==> src/rtl/mips_run_ctrl_pkg.sv <==
// Shared definitions for the MIPS run-control sequencer.
// Contents:
//   rc_cmd_e    host/debug command opcodes
//   rc_state_e  sequencer states, numbered as seen on the state output
//   helpers     decode pipeline-enable and PC-hold from a state
package mips_run_ctrl_pkg;

  typedef enum logic [2:0] {
    CmdNop   = 3'd0,
    CmdRun   = 3'd1,
    CmdStep  = 3'd2,
    CmdBreak = 3'd3,
    CmdClear = 3'd4
  } rc_cmd_e;

  typedef enum logic [2:0] {
    StIdle   = 3'd0,
    StRun    = 3'd1,
    StStep   = 3'd2,
    StDrain  = 3'd3,
    StPaused = 3'd4,
    StHalted = 3'd5
  } rc_state_e;

  function automatic logic st_pipe_en(rc_state_e s);
    return (s == StRun) || (s == StStep) || (s == StDrain);
  endfunction

  function automatic logic st_pc_hold(rc_state_e s);
    return (s == StDrain) || (s == StHalted);
  endfunction

endpackage

==> src/rtl/mips_run_ctrl_sat_counter.sv <==
// Saturating up-counter with synchronous clear.
// Ports:
//   clk      clock
//   reset    synchronous active-low reset
//   en_i     increment this cycle (holds at all-ones)
//   clr_i    zero the count; wins over en_i
//   count_o  registered count
module mips_run_ctrl_sat_counter #(
  parameter int unsigned Width = 32
) (
  input  logic             clk,
  input  logic             reset,
  input  logic             en_i,
  input  logic             clr_i,
  output logic [Width-1:0] count_o
);

  logic [Width-1:0] count_q, count_d;

  always_comb begin
    count_d = count_q;
    if (clr_i) begin
      count_d = '0;
    end else if (en_i && (count_q != {Width{1'b1}})) begin
      count_d = count_q + Width'(1);
    end
  end

  always_ff @(posedge clk) begin
    if (!reset) begin
      count_q <= '0;
    end else begin
      count_q <= count_d;
    end
  end

  assign count_o = count_q;

endmodule

==> src/rtl/mips_run_ctrl.sv <==
// Run-control sequencer for the 5-stage MIPS pipeline. Gates the global pipeline
// enable from host/debug commands (run, N-cycle step, break, clear) and drains
// the pipeline after a HALT is fetched so older instructions retire first.
// Ports:
//   clk, reset            clock, synchronous active-low reset
//   cmd_valid/ready       command handshake; cmd_op opcode, cmd_arg step count
//   halt_if               instruction in IF is HALT
//   wb_retire             real instruction committing in WB
//   pipe_en, pc_hold      pipeline enable, PC freeze (registered)
//   pipe_flush, done      one-cycle pulses (registered)
//   state                 current sequencer state
//   cycle_cnt, retire_cnt saturating counters since last CLEAR
module mips_run_ctrl
  import mips_run_ctrl_pkg::*;
#(
  parameter int unsigned DRAIN_CYCLES = 4,
  parameter int unsigned STEP_W       = 16,
  parameter int unsigned CNT_W        = 32
) (
  input  logic              clk,
  input  logic              reset,
  input  logic              cmd_valid,
  output logic              cmd_ready,
  input  logic [2:0]        cmd_op,
  input  logic [STEP_W-1:0] cmd_arg,
  input  logic              halt_if,
  input  logic              wb_retire,
  output logic              pipe_en,
  output logic              pc_hold,
  output logic              pipe_flush,
  output logic [2:0]        state,
  output logic              done,
  output logic [CNT_W-1:0]  cycle_cnt,
  output logic [CNT_W-1:0]  retire_cnt
);

  rc_state_e         state_q, state_d;
  logic [STEP_W-1:0] cnt_q, cnt_d;
  logic              pipe_en_q, pc_hold_q, pipe_flush_q, done_q;
  logic              cmd_fire, halt_seen, clear;

  assign cmd_ready = (state_q != StDrain) && !pipe_flush_q;
  assign cmd_fire  = cmd_valid && cmd_ready;
  // pc_hold_q masks a HALT still sitting in IF once the PC is frozen.
  assign halt_seen = halt_if && pipe_en_q && !pc_hold_q;
  assign clear     = cmd_fire && (cmd_op == CmdClear);

  always_comb begin
    state_d = state_q;
    cnt_d   = cnt_q;
    if (clear) begin
      state_d = StIdle;
    end else begin
      case (state_q)
        StIdle, StPaused: begin
          if (cmd_fire && (cmd_op == CmdRun)) begin
            state_d = StRun;
          end else if (cmd_fire && (cmd_op == CmdStep)) begin
            state_d = StStep;
            cnt_d   = (cmd_arg == '0) ? STEP_W'(1) : cmd_arg;
          end
        end
        StRun: begin
          if (cmd_fire && (cmd_op == CmdBreak)) begin
            state_d = StPaused;
          end else if (halt_seen) begin
            state_d = StDrain;
            cnt_d   = STEP_W'(DRAIN_CYCLES);
          end
        end
        StStep: begin
          // Command beats halt, halt beats step expiry.
          if (cmd_fire && (cmd_op == CmdBreak)) begin
            state_d = StPaused;
          end else if (halt_seen) begin
            state_d = StDrain;
            cnt_d   = STEP_W'(DRAIN_CYCLES);
          end else if (cnt_q == STEP_W'(1)) begin
            state_d = StPaused;
          end else begin
            cnt_d = cnt_q - STEP_W'(1);
          end
        end
        StDrain: begin
          if (cnt_q == STEP_W'(1)) begin
            state_d = StHalted;
          end else begin
            cnt_d = cnt_q - STEP_W'(1);
          end
        end
        StHalted: ;
        default: state_d = StIdle;
      endcase
    end
  end

  always_ff @(posedge clk) begin
    if (!reset) begin
      state_q      <= StIdle;
      cnt_q        <= '0;
      pipe_en_q    <= 1'b0;
      pc_hold_q    <= 1'b0;
      pipe_flush_q <= 1'b0;
      done_q       <= 1'b0;
    end else begin
      state_q      <= state_d;
      cnt_q        <= cnt_d;
      pipe_en_q    <= st_pipe_en(state_d);
      pc_hold_q    <= st_pc_hold(state_d);
      pipe_flush_q <= clear;
      done_q       <= (state_d != state_q) &&
                      ((state_d == StPaused) || (state_d == StHalted));
    end
  end

  assign pipe_en    = pipe_en_q;
  assign pc_hold    = pc_hold_q;
  assign pipe_flush = pipe_flush_q;
  assign done       = done_q;
  assign state      = state_q;

  mips_run_ctrl_sat_counter #(
    .Width (CNT_W)
  ) u_cycle_cnt (
    .clk     (clk),
    .reset   (reset),
    .en_i    (pipe_en_q),
    .clr_i   (clear),
    .count_o (cycle_cnt)
  );

  mips_run_ctrl_sat_counter #(
    .Width (CNT_W)
  ) u_retire_cnt (
    .clk     (clk),
    .reset   (reset),
    .en_i    (pipe_en_q && wb_retire),
    .clr_i   (clear),
    .count_o (retire_cnt)
  );

endmodule

==> config.mk <==
export PLATFORM = ihp-sg13g2
export DESIGN_NAME = mips_run_ctrl
export DESIGN_NICKNAME = d
export VERILOG_FILES = /design/src/rtl/mips_run_ctrl_pkg.sv /design/src/rtl/mips_run_ctrl_sat_counter.sv /design/src/rtl/mips_run_ctrl.sv
export SDC_FILE = /design/constraint.sdc
export NUM_CORES = 1
export LEC_CHECK = 0
export BUFFER_PORTS_ARGS = -buffer_cell sg13g2_buf_1
export CORE_MARGIN = 30
export CORE_UTILIZATION = 57
export CTS_CLUSTER_SIZE = 8
export DETAILED_ROUTE_END_ITERATION = 8
export GPL_TIMING_DRIVEN = 0
export PLACE_DENSITY = 0.8
export SLEW_MARGIN = 20
export SYNTH_ARGS = -nofsm -noshare
export SYNTH_HDL_FRONTEND = slang
export SYNTH_SLANG_ARGS = --single-unit
==> constraint.sdc <==
create_clock -name clk -period 1.6 [get_ports clk]
set_input_delay 0.32 -clock clk [delete_from_list [all_inputs] [get_ports clk]]
set_output_delay 0.32 -clock clk [all_outputs]
set_load 0.02 [all_outputs]
==> ihp-sg13g2_excerpts/config.mk <==
# From ihp-sg13g2/config.mk (excerpt)
# A value set with ?= is a default, which the design's own settings replace.
export DONT_USE_CELLS += \
sg13g2_lgcp_1 \
sg13g2_sighold \
sg13g2_slgcp_1 \
sg13g2_dfrbp_2
export CORE_MARGIN ?= 17.5
export PLACE_DENSITY ?= 0.65
export MIN_ROUTING_LAYER    ?= Metal2
export MAX_ROUTING_LAYER    ?= Metal5
==> ihp-sg13g2_excerpts/tech.lef <==
# From ihp-sg13g2/lef/sg13g2_tech.lef (excerpt)
LAYER Metal1
  TYPE ROUTING ;
  DIRECTION HORIZONTAL ;
  PITCH 0.42 ;
  WIDTH 0.16 ;
END Metal1
LAYER Metal2
  TYPE ROUTING ;
  DIRECTION VERTICAL ;
  PITCH 0.48 ;
  WIDTH 0.20 ;
END Metal2
LAYER Metal3
  TYPE ROUTING ;
  DIRECTION HORIZONTAL ;
  PITCH 0.42 ;
  WIDTH 0.20 ;
END Metal3
LAYER Metal4
  TYPE ROUTING ;
  DIRECTION VERTICAL ;
  PITCH 0.48 ;
  WIDTH 0.20 ;
END Metal4
LAYER Metal5
  TYPE ROUTING ;
  DIRECTION HORIZONTAL ;
  PITCH 0.42 ;
  WIDTH 0.20 ;
END Metal5
# From ihp-sg13g2/lef/sg13g2_stdcell.lef (excerpt)
SITE CoreSite
  CLASS CORE ;
  SIZE 0.48 BY 3.78 ;
END CoreSite
==> ihp-sg13g2_excerpts/setRC.tcl <==
# From ihp-sg13g2/setRC.tcl (excerpt)
# Resistance in kohm and capacitance in pF, per um of wire. Final timing uses extracted values instead.
set_layer_rc -layer Metal2 -resistance 2.53519E-03 -capacitance 1.69121E-04
set_layer_rc -layer Metal3 -resistance 1.54329E-03 -capacitance 1.82832E-04
set_layer_rc -layer Metal4 -resistance 6.31424E-04 -capacitance 1.66454E-04
set_layer_rc -layer Metal5 -resistance 6.84051E-04 -capacitance 8.57431E-05
set_wire_rc -signal -resistance 2.07259E-03 -capacitance 1.73072E-04
set_wire_rc -clock -resistance 2.48603E-03 -capacitance 1.44812E-04
==> ihp-sg13g2_excerpts/cells.lib <==
/* An excerpt, not the whole library; the values are those that the flow read. Cells: for some kinds
   of gate, the type with the most instances after synthesis of run 1. Some cells of the worst setup
   path after layout of run 1 are included. Some of that path's arcs have their delay table, in
   full. The other tables are samples, cut to their first index points. Everything else is left out.
   */
/* ihp-sg13g2/lib/sg13g2_stdcell_typ_1p20V_25C.lib */
library (sg13g2_stdcell_typ_1p20V_25C) {
  delay_model : table_lookup;
  capacitive_load_unit (1,pf);
  leakage_power_unit : "1pW";
  time_unit : "1ns";
  voltage_unit : "1V";
  nom_temperature : 25;
  nom_voltage : 1.2;
  operating_conditions (sg13g2_stdcell_typ_1p20V_25C) {
    process : 1;
    temperature : 25;
    voltage : 1.2;
  }
  lu_table_template (TIMING_DELAY_7x7ds1) {
    variable_1 : input_net_transition;
    variable_2 : total_output_net_capacitance;
  }
  power_lut_template (passive_POWER_7x1ds1) {
    variable_1 : input_transition_time;
  }
  cell (sg13g2_a21oi_1) {
    area : 9.072;
    cell_leakage_power : 114.477;
    pin (Y) {
      direction : "output";
      function : "!((A1*A2)+B1)";
    }
    pin (A1) {
      direction : "input";
      capacitance : 0.00301392;
    }
    pin (A2) {
      direction : "input";
      capacitance : 0.00304949;
    }
    pin (B1) {
      direction : "input";
      capacitance : 0.00287829;
    }
  }
  cell (sg13g2_buf_4) {
    area : 14.5152;
    pin (X) {
      direction : "output";
      function : "A";
      timing () {
        related_pin : "A";
        timing_sense : positive_unate;
        timing_type : combinational;
        cell_fall (TIMING_DELAY_7x7ds1) {
          index_1 ("0.0186, 0.0966, 0.174, 0.3294, 0.6408, 1.263, 2.5074");
          index_2 ("0.001, 0.0936, 0.156, 0.2592, 0.432, 0.72, 1.2");
          values ( \
            "0.0624446, 0.126646, 0.162059, 0.219971, 0.3164, 0.47678, 0.744084", \
            "0.0998451, 0.165055, 0.200625, 0.258456, 0.354944, 0.515315, 0.782426", \
            "0.124525, 0.191821, 0.227359, 0.285247, 0.381483, 0.541902, 0.809068", \
            "0.159644, 0.231784, 0.267445, 0.325087, 0.421314, 0.581694, 0.848629", \
            "0.206049, 0.287523, 0.324136, 0.381138, 0.476863, 0.636349, 0.903047", \
            "0.260422, 0.356317, 0.393672, 0.451581, 0.546171, 0.704788, 0.970741", \
            "0.316414, 0.433542, 0.476436, 0.536923, 0.632485, 0.792146, 1.05667" \
          );
        }
      }
    }
    pin (A) {
      direction : "input";
      capacitance : 0.00370215;
    }
  }
  cell (sg13g2_dfrbpq_1) {
    area : 48.9888;
    cell_leakage_power : 510.516;
    pin (Q) {
      direction : "output";
      function : "IQ";
    }
    pin (CLK) {
      direction : "input";
      capacitance : 0.00276968;
      internal_power () {
        rise_power (passive_POWER_7x1ds1) {
          index_1 ("0.0186, 0.0966, 0.174");
          values ( \
            "0.0110468, 0.0106605, 0.0106869" \
          );
        }
      }
    }
    pin (D) {
      direction : "input";
      capacitance : 0.00141962;
    }
    pin (RESET_B) {
      direction : "input";
      capacitance : 0.00508666;
    }
    ff (IQ,IQN) {
      clear : "RESET_B'";
      clocked_on : "CLK";
      next_state : "D";
    }
  }
  cell (sg13g2_nor2_1) {
    area : 7.2576;
    cell_leakage_power : 82.9235;
    pin (Y) {
      direction : "output";
      function : "!(A+B)";
      timing () {
        related_pin : "B";
        timing_sense : negative_unate;
        timing_type : combinational;
        cell_rise (TIMING_DELAY_7x7ds1) {
          index_1 ("0.0186, 0.0966, 0.174, 0.3294, 0.6408, 1.263, 2.5074");
          index_2 ("0.001, 0.0234, 0.039, 0.0648, 0.108, 0.18, 0.3");
          values ( \
            "0.0354437, 0.167884, 0.257977, 0.406183, 0.654438, 1.06774, 1.75696", \
            "0.0583183, 0.203188, 0.293381, 0.442158, 0.690831, 1.10461, 1.79402", \
            "0.0706742, 0.236449, 0.327929, 0.476635, 0.725244, 1.14, 1.82824", \
            "0.0875366, 0.294866, 0.395804, 0.54924, 0.798443, 1.21217, 1.90141", \
            "0.110238, 0.382659, 0.507416, 0.682432, 0.944948, 1.36212, 2.05097", \
            "0.139966, 0.503209, 0.664244, 0.885028, 1.19355, 1.64636, 2.34522", \
            "0.178398, 0.659607, 0.878351, 1.16965, 1.5666, 2.11326, 2.89652" \
          );
        }
      }
    }
    pin (A) {
      direction : "input";
      capacitance : 0.00304068;
    }
    pin (B) {
      direction : "input";
      capacitance : 0.00291906;
    }
  }
  cell (sg13g2_o21ai_1) {
    area : 9.072;
    cell_leakage_power : 126.64;
    pin (Y) {
      direction : "output";
      function : "!((A1+A2)*B1)";
    }
    pin (A1) {
      direction : "input";
      capacitance : 0.00337155;
    }
    pin (A2) {
      direction : "input";
      capacitance : 0.0033406;
    }
    pin (B1) {
      direction : "input";
      capacitance : 0.00320963;
    }
  }
  cell (sg13g2_xnor2_1) {
    area : 14.5152;
    cell_leakage_power : 194.767;
    pin (Y) {
      direction : "output";
      function : "!(A^B)";
    }
    pin (A) {
      direction : "input";
      capacitance : 0.00562179;
    }
    pin (B) {
      direction : "input";
      capacitance : 0.00508831;
    }
  }
}
**Word-level counts from Yosys, hierarchy flattened**

Cells that the tools add are included.

- Order comparisons: 0
- Div/mod/pow operators: 0
- Muxes and demuxes: 19
- Bitwise operators: 2
- $add $sub $neg: 3
- $mul: 0
- Reduce and logical (&&, ||, !) cells: 24
- Shift operators: 0
- Equal/unequal tests: 24

Operators by type and width:

| operator | number |
|---|---|
| 16-bit 2-to-1 mux | 8 |
| 32-bit by 1-bit adder with 32-bit output, second input constant | 2 |
| 32-bit != test, second input constant | 2 |
| 16-bit one-hot mux with 4 select lines | 1 |
| 3-bit 2-to-1 mux | 9 |
| 3-bit by 2-bit == test with 1-bit output, second input constant | 6 |
| 16-bit by 1-bit == test with 1-bit output, second input constant | 1 |
| 16-bit zero test | 1 |
| 16-bit by 1-bit subtractor with 16-bit output, second input constant | 1 |
| 3-bit == test, second input constant | 5 |
| 3-bit one-hot mux with 5 select lines | 1 |
| 1-bit logical AND | 12 |
| 2-bit != test, second input constant | 5 |
| 3-bit by 1-bit == test with 1-bit output, second input constant | 3 |
| 7-bit AND reduction | 1 |
| 1-bit logical OR | 4 |
| 4-bit nonzero test | 1 |
| 2-bit OR reduction | 2 |
| 3-bit zero test | 1 |
| 3-bit by 2-bit != test with 1-bit output, second input constant | 1 |
| 3-bit != test | 1 |
| 1-bit zero test | 2 |
| 1-bit inverter | 2 |

- Latch bits: 0
- Bits in read-only memories: 0
- Bits in registers: 87
- Memories: 0
- Bits in writable memories: 0
- Input bits: 24
- Word-level logic and storage cells: 80
- Output and inout bits: 72

**Logic depth before layout (Yosys ltp)**

Gate-level depths: netlist of run 1.

- Depth in word-level cells: 11
- Mapped depth: 10
- Mapped depth without buffers: 7

**Modules after synthesis**

Synthesis of run 1 repeated with hierarchy kept, for this count alone.

- Cells, all modules: 589
- Area total of the unflattened synthesis: 9264.1 um2

Modules (own cells, without submodules):

| module | sequential area each (um2) | cells each | area each (um2) | times used |
|---|---|---|---|---|
| mips_run_ctrl_sat_counter | 1567.6 | 192 | 3220.6 | 2 |
| mips_run_ctrl | 1126.7 | 205 | 2822.9 | 1 |

**Worst setup path before layout of run 1**

Ideal clock, no wire load.

- Path type: register to register
- From: reg u_cycle_cnt.count_q[1] (netlist: u_cycle_cnt.count_o[1])
- To: reg u_cycle_cnt.count_q[25] (netlist: u_cycle_cnt.count_o[25])
- Slack: 0.156 ns
- Data required time: 1.480 ns
- Clock period less this slack: 1.444 ns
- Buffers on the path: 1
- Setup time: 0.120 ns
- Stages on the path, launching flop included: 8
- Data arrival time: 1.324 ns
- Cell sequence: dfrbpq_1 and4_1 buf_8 nand4_1 nor4_2 nand4_1 xnor2_1 nor2_2

- Longest elaborated chain between the ends: 2
- Elaborated cells on any way between the ends: 3
- Those cells by class: add/sub: 1; eq/ne: 1; reduce/logical: 1

RTL lines:

| element | RTL line | RTL |
|---|---|---|
| from (decl) | mips_run_ctrl_sat_counter.sv:18 | `logic [Width-1:0] count_q, count_d;` |
| from (signal assigned) | mips_run_ctrl_sat_counter.sv:33 | `count_q <= count_d;` |
| branches (longest 2 deep; another with 32-bit by 1-bit adder with 32-bit output) | -- |  |

Several ways; the timed one is not identified.
A chain may end at the register's enable or synchronous reset.

**Worst setup path after layout of run 1**

- From: reg pipe_en_q (netlist: pipe_en)
- To: reg u_retire_cnt.count_q[23] (netlist: u_retire_cnt.count_o[23])

- Longest elaborated chain between the ends: 2

RTL lines:

| element | RTL line | RTL |
|---|---|---|
| from (decl) | mips_run_ctrl.sv:39 | `logic pipe_en_q, pc_hold_q, pipe_flush_q, done_q;` |
| from (signal assigned) | mips_run_ctrl.sv:108 | `pipe_en_q <= st_pipe_en(state_d);` |
| 1-bit logical AND | mips_run_ctrl.sv:137 | `.en_i (pipe_en_q && wb_retire),` |
| 1-bit logical AND | mips_run_ctrl_sat_counter.sv:24 | `end else if (en_i && (count_q != {Width{1'b1}})) begin` |
| to (signal assigned) | mips_run_ctrl_sat_counter.sv:33 |  |
| to (decl) | mips_run_ctrl_sat_counter.sv:18 |  |

No other way between the ends.

**The excerpt's cells in the synthesized netlist of run 1**

Instances and area:

| cell type | number | area of all instances (um2) |
|---|---|---|
| nor2_1 | 90 | 653.2 |
| dfrbpq_1 | 87 | 4262.0 |
| xnor2_1 | 36 | 522.5 |
| a21oi_1 | 35 | 317.5 |
| o21ai_1 | 30 | 272.2 |
| buf_4 | 1 | 14.5 |
| types not in the excerpt (27) | 299 | 2897.1 |
| all cells | 578 | 8939.1 |

**Worst setup path after layout of run 1, arc by arc**

Loads are pin plus wire capacitance. Wire resistance can move a delay away from a plain table lookup.

- Path type: register to register
- Launch clock arrival: 0.3285 ns

Arcs:

| cell type | timing arc | transitions | input wire delay (ns) | input transition (ns) | fanout | load (pF) | arc delay (ns) | output arrival (ns) |
|---|---|---|---|---|---|---|---|---|
| dfrbpq_2 | CLK -> Q | rise -> rise | 0.0000 | 0.0357 | 3 | 0.0179 | 0.2020 | 0.5305 |
| buf_8 | A -> X | rise -> rise | 0.0002 | 0.0489 | 3 | 0.0142 | 0.0757 | 0.6065 |
| buf_4 | A -> X | rise -> rise | 0.0001 | 0.0219 | 8 | 0.0363 | 0.1013 | 0.7079 |
| nand2_2 | A -> Y | rise -> fall | 0.0006 | 0.0512 | 3 | 0.0137 | 0.0668 | 0.7753 |
| or3_1 | A -> X | fall -> fall | 0.0002 | 0.0558 | 1 | 0.0060 | 0.1625 | 0.9379 |
| buf_4 | A -> X | fall -> fall | 0.0001 | 0.0423 | 3 | 0.0184 | 0.0858 | 1.0238 |
| buf_4 | A -> X | fall -> fall | 0.0002 | 0.0289 | 8 | 0.0466 | 0.0987 | 1.1227 |
| nor4_2 | A -> Y | fall -> rise | 0.0005 | 0.0491 | 4 | 0.0166 | 0.2146 | 1.3378 |
| buf_2 | A -> X | rise -> rise | 0.0002 | 0.1951 | 3 | 0.0150 | 0.1449 | 1.4829 |
| nand2_1 | B -> Y | rise -> fall | 0.0001 | 0.0471 | 1 | 0.0068 | 0.0693 | 1.5523 |
| xor2_1 | B -> X | fall -> fall | 0.0000 | 0.0588 | 1 | 0.0040 | 0.1052 | 1.6576 |
| nor2_1 | B -> Y | fall -> rise | 0.0000 | 0.0551 | 1 | 0.0027 | 0.0565 | 1.7142 |

- Data arrival time: 1.7142 ns
- Data required time: 1.8062 ns
- Slack: 0.0920 ns

==> run_results.csv, run 1 <==
group,metric,value,unit
layout,regArea,4273,µm²
clocking,clk_pin_slew_worst_paths,0.04,ns
routing,firstDrtPassIters,4,
setup_path,critPathRequiredTime,1.81,ns
power_and_ir_drop,p_int,0.003824,W
setup_path,path_cells,"buf_8 > buf_4 > nand2_2 > or3_1 > buf_4 > buf_4 > nor4_2 > buf_2 > nand2_1 > xor2_1 > nor2_1",
synthesis,synth_top_cell_by_area,"dfrbpq_1",
setup_path,path_depth,11,
routing,wl_metal4,649,µm
run_status,status,"complete, but fails checks",
sta,timing.fmax,663.1,MHz
placed_design,place_hpwl,15210,µm
setup_path,slowest_stage,"nor4_2",
grt,antenna_found_initial,0,
grt,grt_usage,7.471,%
synthesis,synth-seq-area-share,47.68,%
placed_design,place.gp.congestion,0.5338,
synthesis,synth.area.top_cells,"dfrbpq_1 48%, nor2_1 7.3%, xnor2_1 5.8%",
setup_path,crit_top_cell,"buf_4",
setup_path,worst-path-max-fanout,8,
setup_path,cp_top_family,"simple AND/OR/NAND/NOR gates",
sta,period_share,94.25,%
synthesis,ys_ff_latch,87,
synthesis,synth_warnings,1,
power_and_ir_drop,total_leakage_power,320.1,nW
routing,vias,4744,
power_and_ir_drop,seqPwrFrac,65.5,%
grt,grt_overflow,0,
layout,drive_gt1_share,8.685,%
die,core-area,15570,µm²
min_path,hold_depth,3,
setup_path,end_kind,"register",
synthesis,syn_inst,578,
grt,grt_max_degree,17,
power_and_ir_drop,combPwrFrac,5.3,%
setup_path,rrSetupSlack,0.09,ns
sta,finalHoldViolCount,0,
sta,setup_viol,0,
die,ios,96,
sta,worstMarginPinSlew,0.3078,ns
routing,dr.max_layer_used,"Metal4",
die,taps,0,
placed_design,placement.io_buffers,94,
grt,grt_pass1_wl,29890,µm
sta,slew_violations,0,
setup_path,worst-r2r-cell-count,11,
synthesis,avgSynthCellArea,15.47,µm²
clocking,cts_buffers,17,
layout,area_delta_synth_final,24.84,%
clocking,postCtsHoldBufs,0,
setup_path,crit_arrival,1.71,ns
routing,drt_wl_total,19350,µm
grt,grt_pass1_vias,4656,
die,die_y,185.2,µm
clocking,cts.sinks,87,
clocking,clk_latency,0.33,ns
sta,relSlewSlack,87.72,%
setup_path,r2r-end,"u_retire_cnt.count_o[23]",
min_path,min_path_type,"in -> reg",
sta,fin_hold_ws,0.2220,ns
sta,fin_ws,0.09204,ns
power_and_ir_drop,swShare,15.89,%
die,die-area,34310,µm²
routing,wl_per_cell,23.34,µm
setup_path,path_buf_inv,5,
power_and_ir_drop,p_clk_share,29.3,%
layout,n_antenna_cell,0,
routing,ant_nets,0,
sta,fin_crit,1.508,ns
synthesis,synth_top_area_share,47.68,%
sta,clock_skew,0.005532,ns
run_status,violations,"max-fanout violations",
setup_path,cp-start-kind,"register",
synthesis,yosysUniqueCellTypes,33,
layout,final_cell_mix,"137 x buf_1, 90 x nor2_1, 87 x tiehi",
routing,drt_iter0_markers,270,
min_path,worstHoldStart,"cmd_arg[11]",
setup_path,r2r_start,"pipe_en",
routing,vias_per_cell,5.723,
routing,routed-wl-metal3,8187,µm
synthesis,netlist_area,8940,µm²
layout,layout_commonest_cell,"buf_1",
power_and_ir_drop,ir_worst_vdd,12500,µV
power_and_ir_drop,power_switching,0.0007226,W
clocking,htreeDepth,4,
die,num_rows,33,
clocking,cts_buffer_depth,2,
layout,multi_input_area,4286,µm²
min_path,min_to,"cnt_q[11]",
power_and_ir_drop,p_per_area,407.4,nW/µm²
clocking,cts_tree,"done",
layout,nets,846,
placed_design,dp_worst_setup_slack,-0.3832,ns
job,max-cap-violations,0,
setup_path,crit_type,"reg -> reg",
die,start_util,57.42,%
layout,fillCellCount,757,
clocking,clockRootBuffer,"buf_4",
setup_path,max_stage_delay,0.21,ns
routing,drt-metal2-wl,10510,µm
routing,drc,0,
die,die_x,185.2,µm
sta,drv_fanout,1,
==> power groups by stage <==
stage / Combinational (W) / Sequential, W / Clock, W
2_1_floorplan: 0.000145 / 0.00301 / 0
3_3_place_gp: 0.000203 / 0.00301 / 0
3_5_place_dp: 0.000218 / 0.00301 / 0
4_1_cts: 0.000226 / 0.00298 / 0.00137
5_1_grt: 0.000267 / 0.00298 / 0.00144
6_report: 0.000239 / 0.00298 / 0.00133
==> layout make-up <==
type	instances	share of cell area [%]
Sequential cell	87	38.29
Clock buffer	17	3.512
Clock inverter	9	0.4390
Timing Repair Buffer	139	9.738
Multi-Input combinational cell	430	38.40
Inverter	29	1.414
Buffer	31	2.552
Tie cell	87	5.658
==> how the worst max path moves through the flow <==
stage,start,to,slack (ns)
global placement,cmd_valid,u_retire_cnt.count_o[19],-0.08
detailed placement,cmd_valid,u_retire_cnt.count_o[16],-0.38
finish,pipe_en,u_retire_cnt.count_o[23],0.09
global route,pipe_en,u_retire_cnt.count_o[20],-0.03
floorplan,u_cycle_cnt.count_o[1],u_cycle_cnt.count_o[25],0.16
CTS,state[1],u_cycle_cnt.count_o[7],0.01
==> metrics by stage <==
stage	setup TNS [ns]	power, W	util (%)	std cells	cell area [µm²]
CTS	0	0.004571	70.22	811	10930
global route	-0.06029	0.004683	71.69	829	11160
global placement	-2.350	0.003211	65.82	758	10250
detailed placement	-13.86	0.003227	66.75	778	10390
finish	0	0.004547	71.69	829	11160
floorplan	0	0.003154	-	664	9564
==> metal layers <==
metal   track usage, %  up-vias
Metal1               -     2474
Metal2           19.23     2137
Metal5               0        -
Metal4          0.1692        0
Metal3           11.36      133
==> worst register-to-register path: stages, from the launching register on <==
cell and delay, ns:
dfrbpq_2 0.20, buf_8 0.08, buf_4 0.10, nand2_2 0.07, or3_1 0.16, buf_4 0.09, buf_4 0.10, nor4_2 0.22
buf_2 0.15, nand2_1 0.07, xor2_1 0.11, nor2_1 0.06
==> state kept, by name (all words and copies together) (netlist names) <==
register and cells:
pipe_en 1, state 3, cnt_q 16, u_cycle_cnt.count_o 32
u_retire_cnt.count_o 32, pipe_flush 1, done 1, pc_hold 1
==> cells in the mapped netlist, drive strengths merged <==
| cell | number |
|---|---|
| and3 | 1 |
| a221oi | 2 |
| and2 | 17 |
| nor3 | 42 |
| xnor2 | 36 |
| nand4 | 21 |
| inv | 29 |
| nand3 | 18 |
| or4 | 6 |
| a22oi | 13 |
| a21oi | 35 |
| nor2 | 92 |
| tiehi | 1 |
| nor4 | 24 |
| nand3b | 4 |
| or3 | 4 |
| or2 | 11 |
| buf | 31 |
| a21o | 2 |
| xor2 | 12 |
| nand2 | 28 |
| nor2b | 11 |
| and4 | 5 |
| mux2 | 2 |
| nand2b | 14 |
| o21ai | 30 |
| dfrbpq | 87 |
==> kinds of logic after synthesis <==
logic type,synth area share (%)
other,0.08119
xor gates and xnor gates,7.794
AOI/OAI and AO/OA,8.783
and+or+nand+nor,30.36
DFF,47.68
buffers and inverters,4.892
muxes,0.4059
==> repair_timing <==
item / 4_1_cts / 5_1_grt
gates resized for setup: 17 / 22
endpoints found under the setup margin: 65 / 65
setup buffers: 7 / 18
endpoints found under the hold margin: 0 / 0
pin swaps: 7 / 7
Power figures use the tool's default switching activity.
==> run 2, diff against run 1 <==
--- a/config.mk
+++ b/config.mk
@@ -11,8 +11,10 @@
 export CTS_CLUSTER_SIZE = 8
 export DETAILED_ROUTE_END_ITERATION = 8
 export GPL_TIMING_DRIVEN = 0
-export PLACE_DENSITY = 0.8
+export PLACE_DENSITY = 0.79
+export REMOVE_ABC_BUFFERS = 1
 export SLEW_MARGIN = 20
 export SYNTH_ARGS = -nofsm -noshare
 export SYNTH_HDL_FRONTEND = slang
+export SYNTH_HIERARCHICAL = 1
 export SYNTH_SLANG_ARGS = --single-unit
==> run 2 against run 1 <==
Net effect: the run still ends with max-fanout violations unresolved; sequential share of layout area shrank 0.17 points; sequential power barely moved; critical path depth decreased by 5; register-to-register slack is essentially flat; cell area is 0.19% higher; die area up 2.4%; critical path type unchanged; utilization decreased by 1.2 points; highest routed layer is now Metal5; via count rose by 5.2%.
==> run_results.csv, run 2 <==
group,metric,value,unit
synthesis,yosysUniqueCellTypes,34,
placed_design,placement.io_buffers,95,
synthesis,avgSynthCellArea,15.73,µm²
power_and_ir_drop,power,0.004639,W
die,ios,96,
routing,drt_iter0_markers,313,
setup_path,crit_arrival,1.73,ns
placed_design,dp.cells,780,
synthesis,synth_warnings,5,
layout,layout_commonest_cell,"buf_1",
sta,setup_viol,0,
routing,vias_per_cell,6.115,
routing,routed-wl-metal3,8614,µm
sta,finalHoldViolCount,0,
clocking,postCtsHoldBufs,0,
job,max-cap-violations,0,
power_and_ir_drop,total_leakage_power,340.9,nW
synthesis,syn_inst,589,
clocking,clk_pin_slew_worst_paths,0.04,ns
setup_path,crit_type,"reg -> reg",
setup_path,worst-path-max-fanout,8,
synthesis,synth.area.top_cells,"dfrbpq_1 46%, a21oi_1 5.9%, o21ai_1 5.2%",
grt,antenna_found_initial,0,
sta,rsz0062_at_grt,"no",
grt,grt_pass1_wl,31690,µm
setup_path,path_buf_inv,1,
grt,grt_usage,7.565,%
layout,fin_cells,816,
synthesis,synth_ff_type,"dfrbpq_1",
placed_design,place.gp.congestion,0.5363,
sta,period_share,94.57,%
die,num_rows,33,
synthesis,synth_common_cells,"87 x dfrbpq_1, 60 x a21oi_1, 56 x nor2_1",
synthesis,synth_top_cell_by_area,"dfrbpq_1",
sta,drv_fanout,1,
placed_design,place_hpwl,15490,µm
sta,clock_skew,0.006174,ns
setup_path,max_stage_delay,0.33,ns
run_status,violations,"max-fanout violations",
layout,nets,833,
setup_path,slowest_stage,"nand4_1",
grt,grt_pass1_vias,4877,
clocking,cts_buffers,17,
layout,area_delta_synth_final,20.70,%
sta,timing.fmax,660.9,MHz
sta,relSlewSlack,86.02,%
clocking,cts.sinks,87,
sta,fin_crit,1.513,ns
layout,fillCellCount,763,
routing,drt-metal2-wl,10800,µm
routing,ant_nets,0,
clocking,cts_tree,"done",
die,core-area,15870,µm²
routing,wl_metal4,711,µm
synthesis,synth_top_area_share,46.01,%
clocking,clockRootBuffer,"buf_4",
synthesis,yosysMostFrequentCell,"dfrbpq_1",
layout,design_area,11180,µm²
routing,drt_wl_total,20130,µm
clocking,htreeDepth,4,
layout,drive_gt1_share,6.250,%
power_and_ir_drop,p_per_area,414.8,nW/µm²
setup_path,crit_top_cell,"nand4_1",
synthesis,synth-seq-area-share,46.01,%
placed_design,place_area,10600,µm²
sta,worstMarginPinSlew,0.3505,ns
die,start_util,58.39,%
routing,firstDrtPassIters,5,
clocking,clk_latency,0.34,ns
power_and_ir_drop,ir_worst_vdd,7987,µV
setup_path,cp_top_family,"simple AND/OR/NAND/NOR gates",
routing,wl_per_cell,24.66,µm
routing,vias,4990,
die,taps,0,
grt,grt_overflow,0,
routing,dr.max_layer_used,"Metal5",
setup_path,end_kind,"register",
sta,slew_violations,0,
min_path,min_path_type,"in -> reg",
synthesis,netlist_area,9264,µm²
grt,grt_max_degree,17,
layout,final_cell_mix,"126 x buf_1, 87 x dfrbpq_1, 87 x tiehi",
die,die_x,187.5,µm
routing,drc,0,
setup_path,cp-start-kind,"register",
die,die-area,35150,µm²
layout,n_antenna_cell,0,
clocking,cts_buffer_depth,2,
setup_path,critPathRequiredTime,1.81,ns
synthesis,ys_ff_latch,87,
setup_path,path_cells,"nand4_1 > nor3_2 > nand4_1 > buf_4 > or3_1 > a21oi_1",
die,die_y,187.5,µm
run_status,status,"complete, but fails checks",
run 2: cell count changes after synthesis, moves of 10 or more:
| cell | previous run | this run |
|---|---|---|
| nand3_1 | 18 | 30 |
| a21oi_1 | 35 | 60 |
| buf_1 | 20 | 8 |
| or3_1 | 4 | 14 |
| nor2_1 | 90 | 56 |
| nor3_1 | 42 | 28 |
| o21ai_1 | 30 | 53 |
| xnor2_1 | 36 | 22 |
run 2: area by class of cell:
class                      instances  area, µm²  share of cell area (%)
multi-input combinational        459       4694                   41.98
sequential                        87       4262                   38.11
timing repair buffer             137       1045                   9.346
tie                               87      631.4                   5.647
clock buffer                      17      391.9                   3.505
inverter                          20      108.9                  0.9736
clock inverter                     9      48.99                  0.4381
run 2: path summary, 6_finish.rpt:
check / start / to / slack [ns] / cells past startpoint
max: u_cycle_cnt/count_o[5] / u_cycle_cnt/count_o[28] / 0.09 / 6
min: cmd_arg[7] / cnt_q[7] / 0.23 / 3
max reg2reg: u_cycle_cnt/count_o[5] / u_cycle_cnt/count_o[28] / 0.09 / 6
min reg2reg: state[2] / done / 0.27 / 1
run 2: metrics by stage:
stage | setup TNS [ns] | hold slack, ns | setup WS, ns | utilization (%)
detailed placement | -2.598 | 0.2604 | -0.2571 | 66.82
global route | 0 | 0.2281 | 0.0009488 | 70.47
CTS | 0 | 0.2167 | 0.009767 | 70.02
finish | 0 | 0.2288 | 0.08680 | 70.47
floorplan | 0 | 0.2693 | 0.1403 | -
global placement | -5.483 | 0.2855 | -0.1741 | 65.35
run 2: kinds of logic (layout without fill, tap and decap cells):
family | count (synthesis) | in the layout | share of synthesized area [%]
simple gates | 289 | 289 | 30.65
compound gates | 138 | 138 | 14.59
mux | 6 | 6 | 1.175
other cells | 3 | 87 | 0.2350
xor+xnor | 26 | 26 | 4.074
buf+inv | 40 | 183 | 3.271
flops | 87 | 87 | 46.01
run 2: report_power, final:
group          internal, W  switching (W)  total [W]
registers          0.00297      0.0000196    0.00299
clock network     0.000772       0.000580    0.00135
logic             0.000105       0.000189   0.000293
total              0.00385       0.000788    0.00464
run 2: timing repair:
item	CTS	global route
gates resized for setup	3	7
pin swaps	4	5
setup endpoints to repair	17	36
setup buffers	4	6
cloned	0	0
run 2: per-layer routing:
layer   GRT usage [%]  up-vias
Metal1              -     2571
Metal5              0        -
Metal3          11.59      171
Metal4         0.2232        2
Metal2          19.32     2246
run 2: tightest hold or removal path, cell delays in order:
cell and delay, ns:
buf_1 0.06, a221oi_1 0.11, nor3_1 0.04
==> run 3, diff against run 2 <==
==> constraint.sdc (replaced) <==
create_clock -name clk -period 1.5 [get_ports clk]
set_input_delay 0.3 -clock clk [delete_from_list [all_inputs] [get_ports clk]]
set_output_delay 0.3 -clock clk [all_outputs]
set_load 0.02 [all_outputs]
==> run 3 against run 2 <==
Net effect: the flow still finishes with violations (max-fanout violations); via count rose by 1.6%; first-iteration DRC count rose by 4.2%; register-to-register slack got worse by 0.02 ns; largest power group unchanged; critical path type unchanged; non-clock buffer count rose by 14; sequential power rose by 6.7%; sequential share of layout area fell by 0.58 points; clock-buffer cell count did not move; total power rose by 6.9%; clock power rose by 7%; critical path depth fell by 1; hold slack got worse by 0.015 ns.
==> run_results.csv, run 3 (synthesis gave the netlist of run 2 again) <==
group,metric,value,unit
run_status,status,"complete, but fails checks",
run_status,violations,"max-fanout violations",
routing,drt_iter0_markers,326,
setup_path,cp-start-kind,"register",
grt,grt_max_degree,17,
power_and_ir_drop,p_int,0.004114,W
power_and_ir_drop,seqPwrFrac,64.4,%
grt,grt_pass1_vias,4887,
die,ios,96,
sta,relSlewSlack,87.36,%
routing,drc,0,
grt,antenna_found_initial,0,
setup_path,path_depth,5,
setup_path,path_cells,"nand4_1 > or3_2 > nor4_2 > mux2_1 > and2_1",
setup_path,max_stage_delay,0.32,ns
setup_path,critPathRequiredTime,1.72,ns
setup_path,end_kind,"register",
grt,grt_util_metal4,0.2108,%
routing,firstDrtPassIters,4,
clocking,htreeDepth,4,
clocking,clk_pin_slew_worst_paths,0.04,ns
layout,layout_commonest_cell,"buf_1",
power_and_ir_drop,power_switching,0.0008448,W
setup_path,crit_arrival,1.66,ns
placed_design,place_hpwl,15490,µm
clocking,cts_buffers,17,
setup_path,worst-r2r-cell-count,5,
min_path,min_to,"cnt_q[7]",
grt,grt_util_metal3,11.59,%
grt,grt_overflow,0,
clocking,cts_tree,"done",
setup_path,worst-path-max-fanout,8,
layout,fillCellCount,757,
layout,nets,847,
grt,use_metal2,19.47,%
min_path,worstHoldStart,"cmd_arg[7]",
setup_path,path_buf_inv,0,
routing,vias_per_cell,6.107,
placed_design,place.gp.congestion,0.5363,
layout,design_area,11370,µm²
setup_path,rrSetupSlack,0.06,ns
job,max-cap-violations,0,
sta,timing.fmax,695.4,MHz
clocking,cts.sinks,87,
min_path,hold_depth,3,
setup_path,r2r_start,"u_retire_cnt/count_o[1]",
setup_path,r2r-end,"u_retire_cnt/count_o[23]",
layout,area_delta_synth_final,22.72,%
die,core-area,15870,µm²
sta,slew_violations,0,
routing,ant_nets,0,
die,die-area,35150,µm²
layout,n_antenna_cell,0,
placed_design,placement.io_buffers,95,
sta,finalHoldViolCount,0,
power_and_ir_drop,p_clk_share,29.1,%
sta,clock_skew,0.006778,ns
sta,drv_fanout,1,
sta,setup_viol,0,
setup_path,slowest_stage,"or3_2",
die,die_y,187.5,µm
grt,grt-busiest-layer,"Metal2",
clocking,postCtsHoldBufs,0,
power_and_ir_drop,swShare,17.04,%
power_and_ir_drop,p_per_area,436.2,nW/µm²
sta,period_share,95.87,%
die,die_x,187.5,µm
setup_path,crit_type,"reg -> reg",
power_and_ir_drop,total_leakage_power,332.1,nW
layout,final_cell_mix,"129 x buf_1, 87 x tiehi, 84 x dfrbpq_1",
clocking,clk_latency,0.34,ns
routing,drt_wl_total,20550,µm
routing,vias,5069,
die,start_util,58.39,%
setup_path,cp_top_family,"simple AND/OR/NAND/NOR gates",
sta,fin_crit,1.438,ns
power_and_ir_drop,power,0.004959,W
routing,wl_per_cell,24.75,µm
die,taps,0,
power_and_ir_drop,ir_worst_vdd,6465,µV
min_path,min_path_type,"in -> reg",
sta,worstMarginPinSlew,0.3169,ns
clocking,clockRootBuffer,"buf_4",
layout,drive_gt1_share,7.952,%
die,num_rows,33,
placed_design,place_area,10600,µm²
clocking,cts_buffer_depth,2,
grt,grt_pass1_wl,31800,µm
grt,grt_usage,7.595,%
power_and_ir_drop,combPwrFrac,6.5,%
run 3: how the worst max path moves through the flow:
stage / startpoint / endpoint
after floorplan: state[0] / u_cycle_cnt/count_o[10]
after global placement: state[0] / u_cycle_cnt/count_o[10]
after detailed placement: pipe_en / u_retire_cnt/count_o[26]
after CTS: cnt_q[1] / cnt_q[14]
after global routing: u_cycle_cnt/count_o[19] / u_cycle_cnt/count_o[28]
final: u_retire_cnt/count_o[1] / u_retire_cnt/count_o[23]
run 3: per-stage QoR:
stage          utilization [%]  setup TNS (ns)  hold slack (ns)  cells  worst slack, ns
3_5_place_dp             66.82          -5.062           0.2604    780          -0.3571
2_1_floorplan                -               0           0.2693    653          0.04025
6_report                 71.65               0           0.2142    830          0.06191
5_1_grt                  71.65        -0.08610           0.2081    830         -0.03203
4_1_cts                  70.34               0           0.1967    814         0.007743
3_3_place_gp             65.35          -12.41           0.2855    748          -0.2741
run 3: layout make-up:
type / count / area (µm²) / area share, %
clock buffers: 17 / 391.9 / 3.447
clock inverters: 9 / 48.99 / 0.4309
inverters: 20 / 108.9 / 0.9576
multi-input cells: 459 / 4701 / 41.35
flip-flops and latches: 87 / 4267 / 37.54
tie cells: 87 / 631.4 / 5.554
repair buffers: 151 / 1219 / 10.72
run 3: what timing repair did:
item                       CTS  global route
setup endpoints to repair   44            46
setup buffers                8            16
gates cloned                 0             0
pin swaps                    8            18
gates resized for setup     10            16
run 3: worst min-delay path, stage by stage:
cell and delay [ns]:
buf_1 0.06, a221oi_1 0.11, nor3_1 0.04
run 3: power groups by stage:
stage | Clock (W) | Combinational (W) | Sequential, W
3_3_place_gp | 0 | 0.000258 | 0.00323
5_1_grt | 0.00158 | 0.000357 | 0.00319
2_1_floorplan | 0 | 0.000188 | 0.00323
4_1_cts | 0.00148 | 0.000295 | 0.00319
6_report | 0.00144 | 0.000322 | 0.00319
3_5_place_dp | 0 | 0.000288 | 0.00323
run 3: per-layer routing:
layer / share of wire [%] / vias to the layer above / wire length [µm]
Metal5: 0.10 / - / 21
Metal2: 53 / 2283 / 10910
Metal4: 4.5 / 4 / 918
Metal3: 42 / 184 / 8693
Metal1: - / 2598 / -
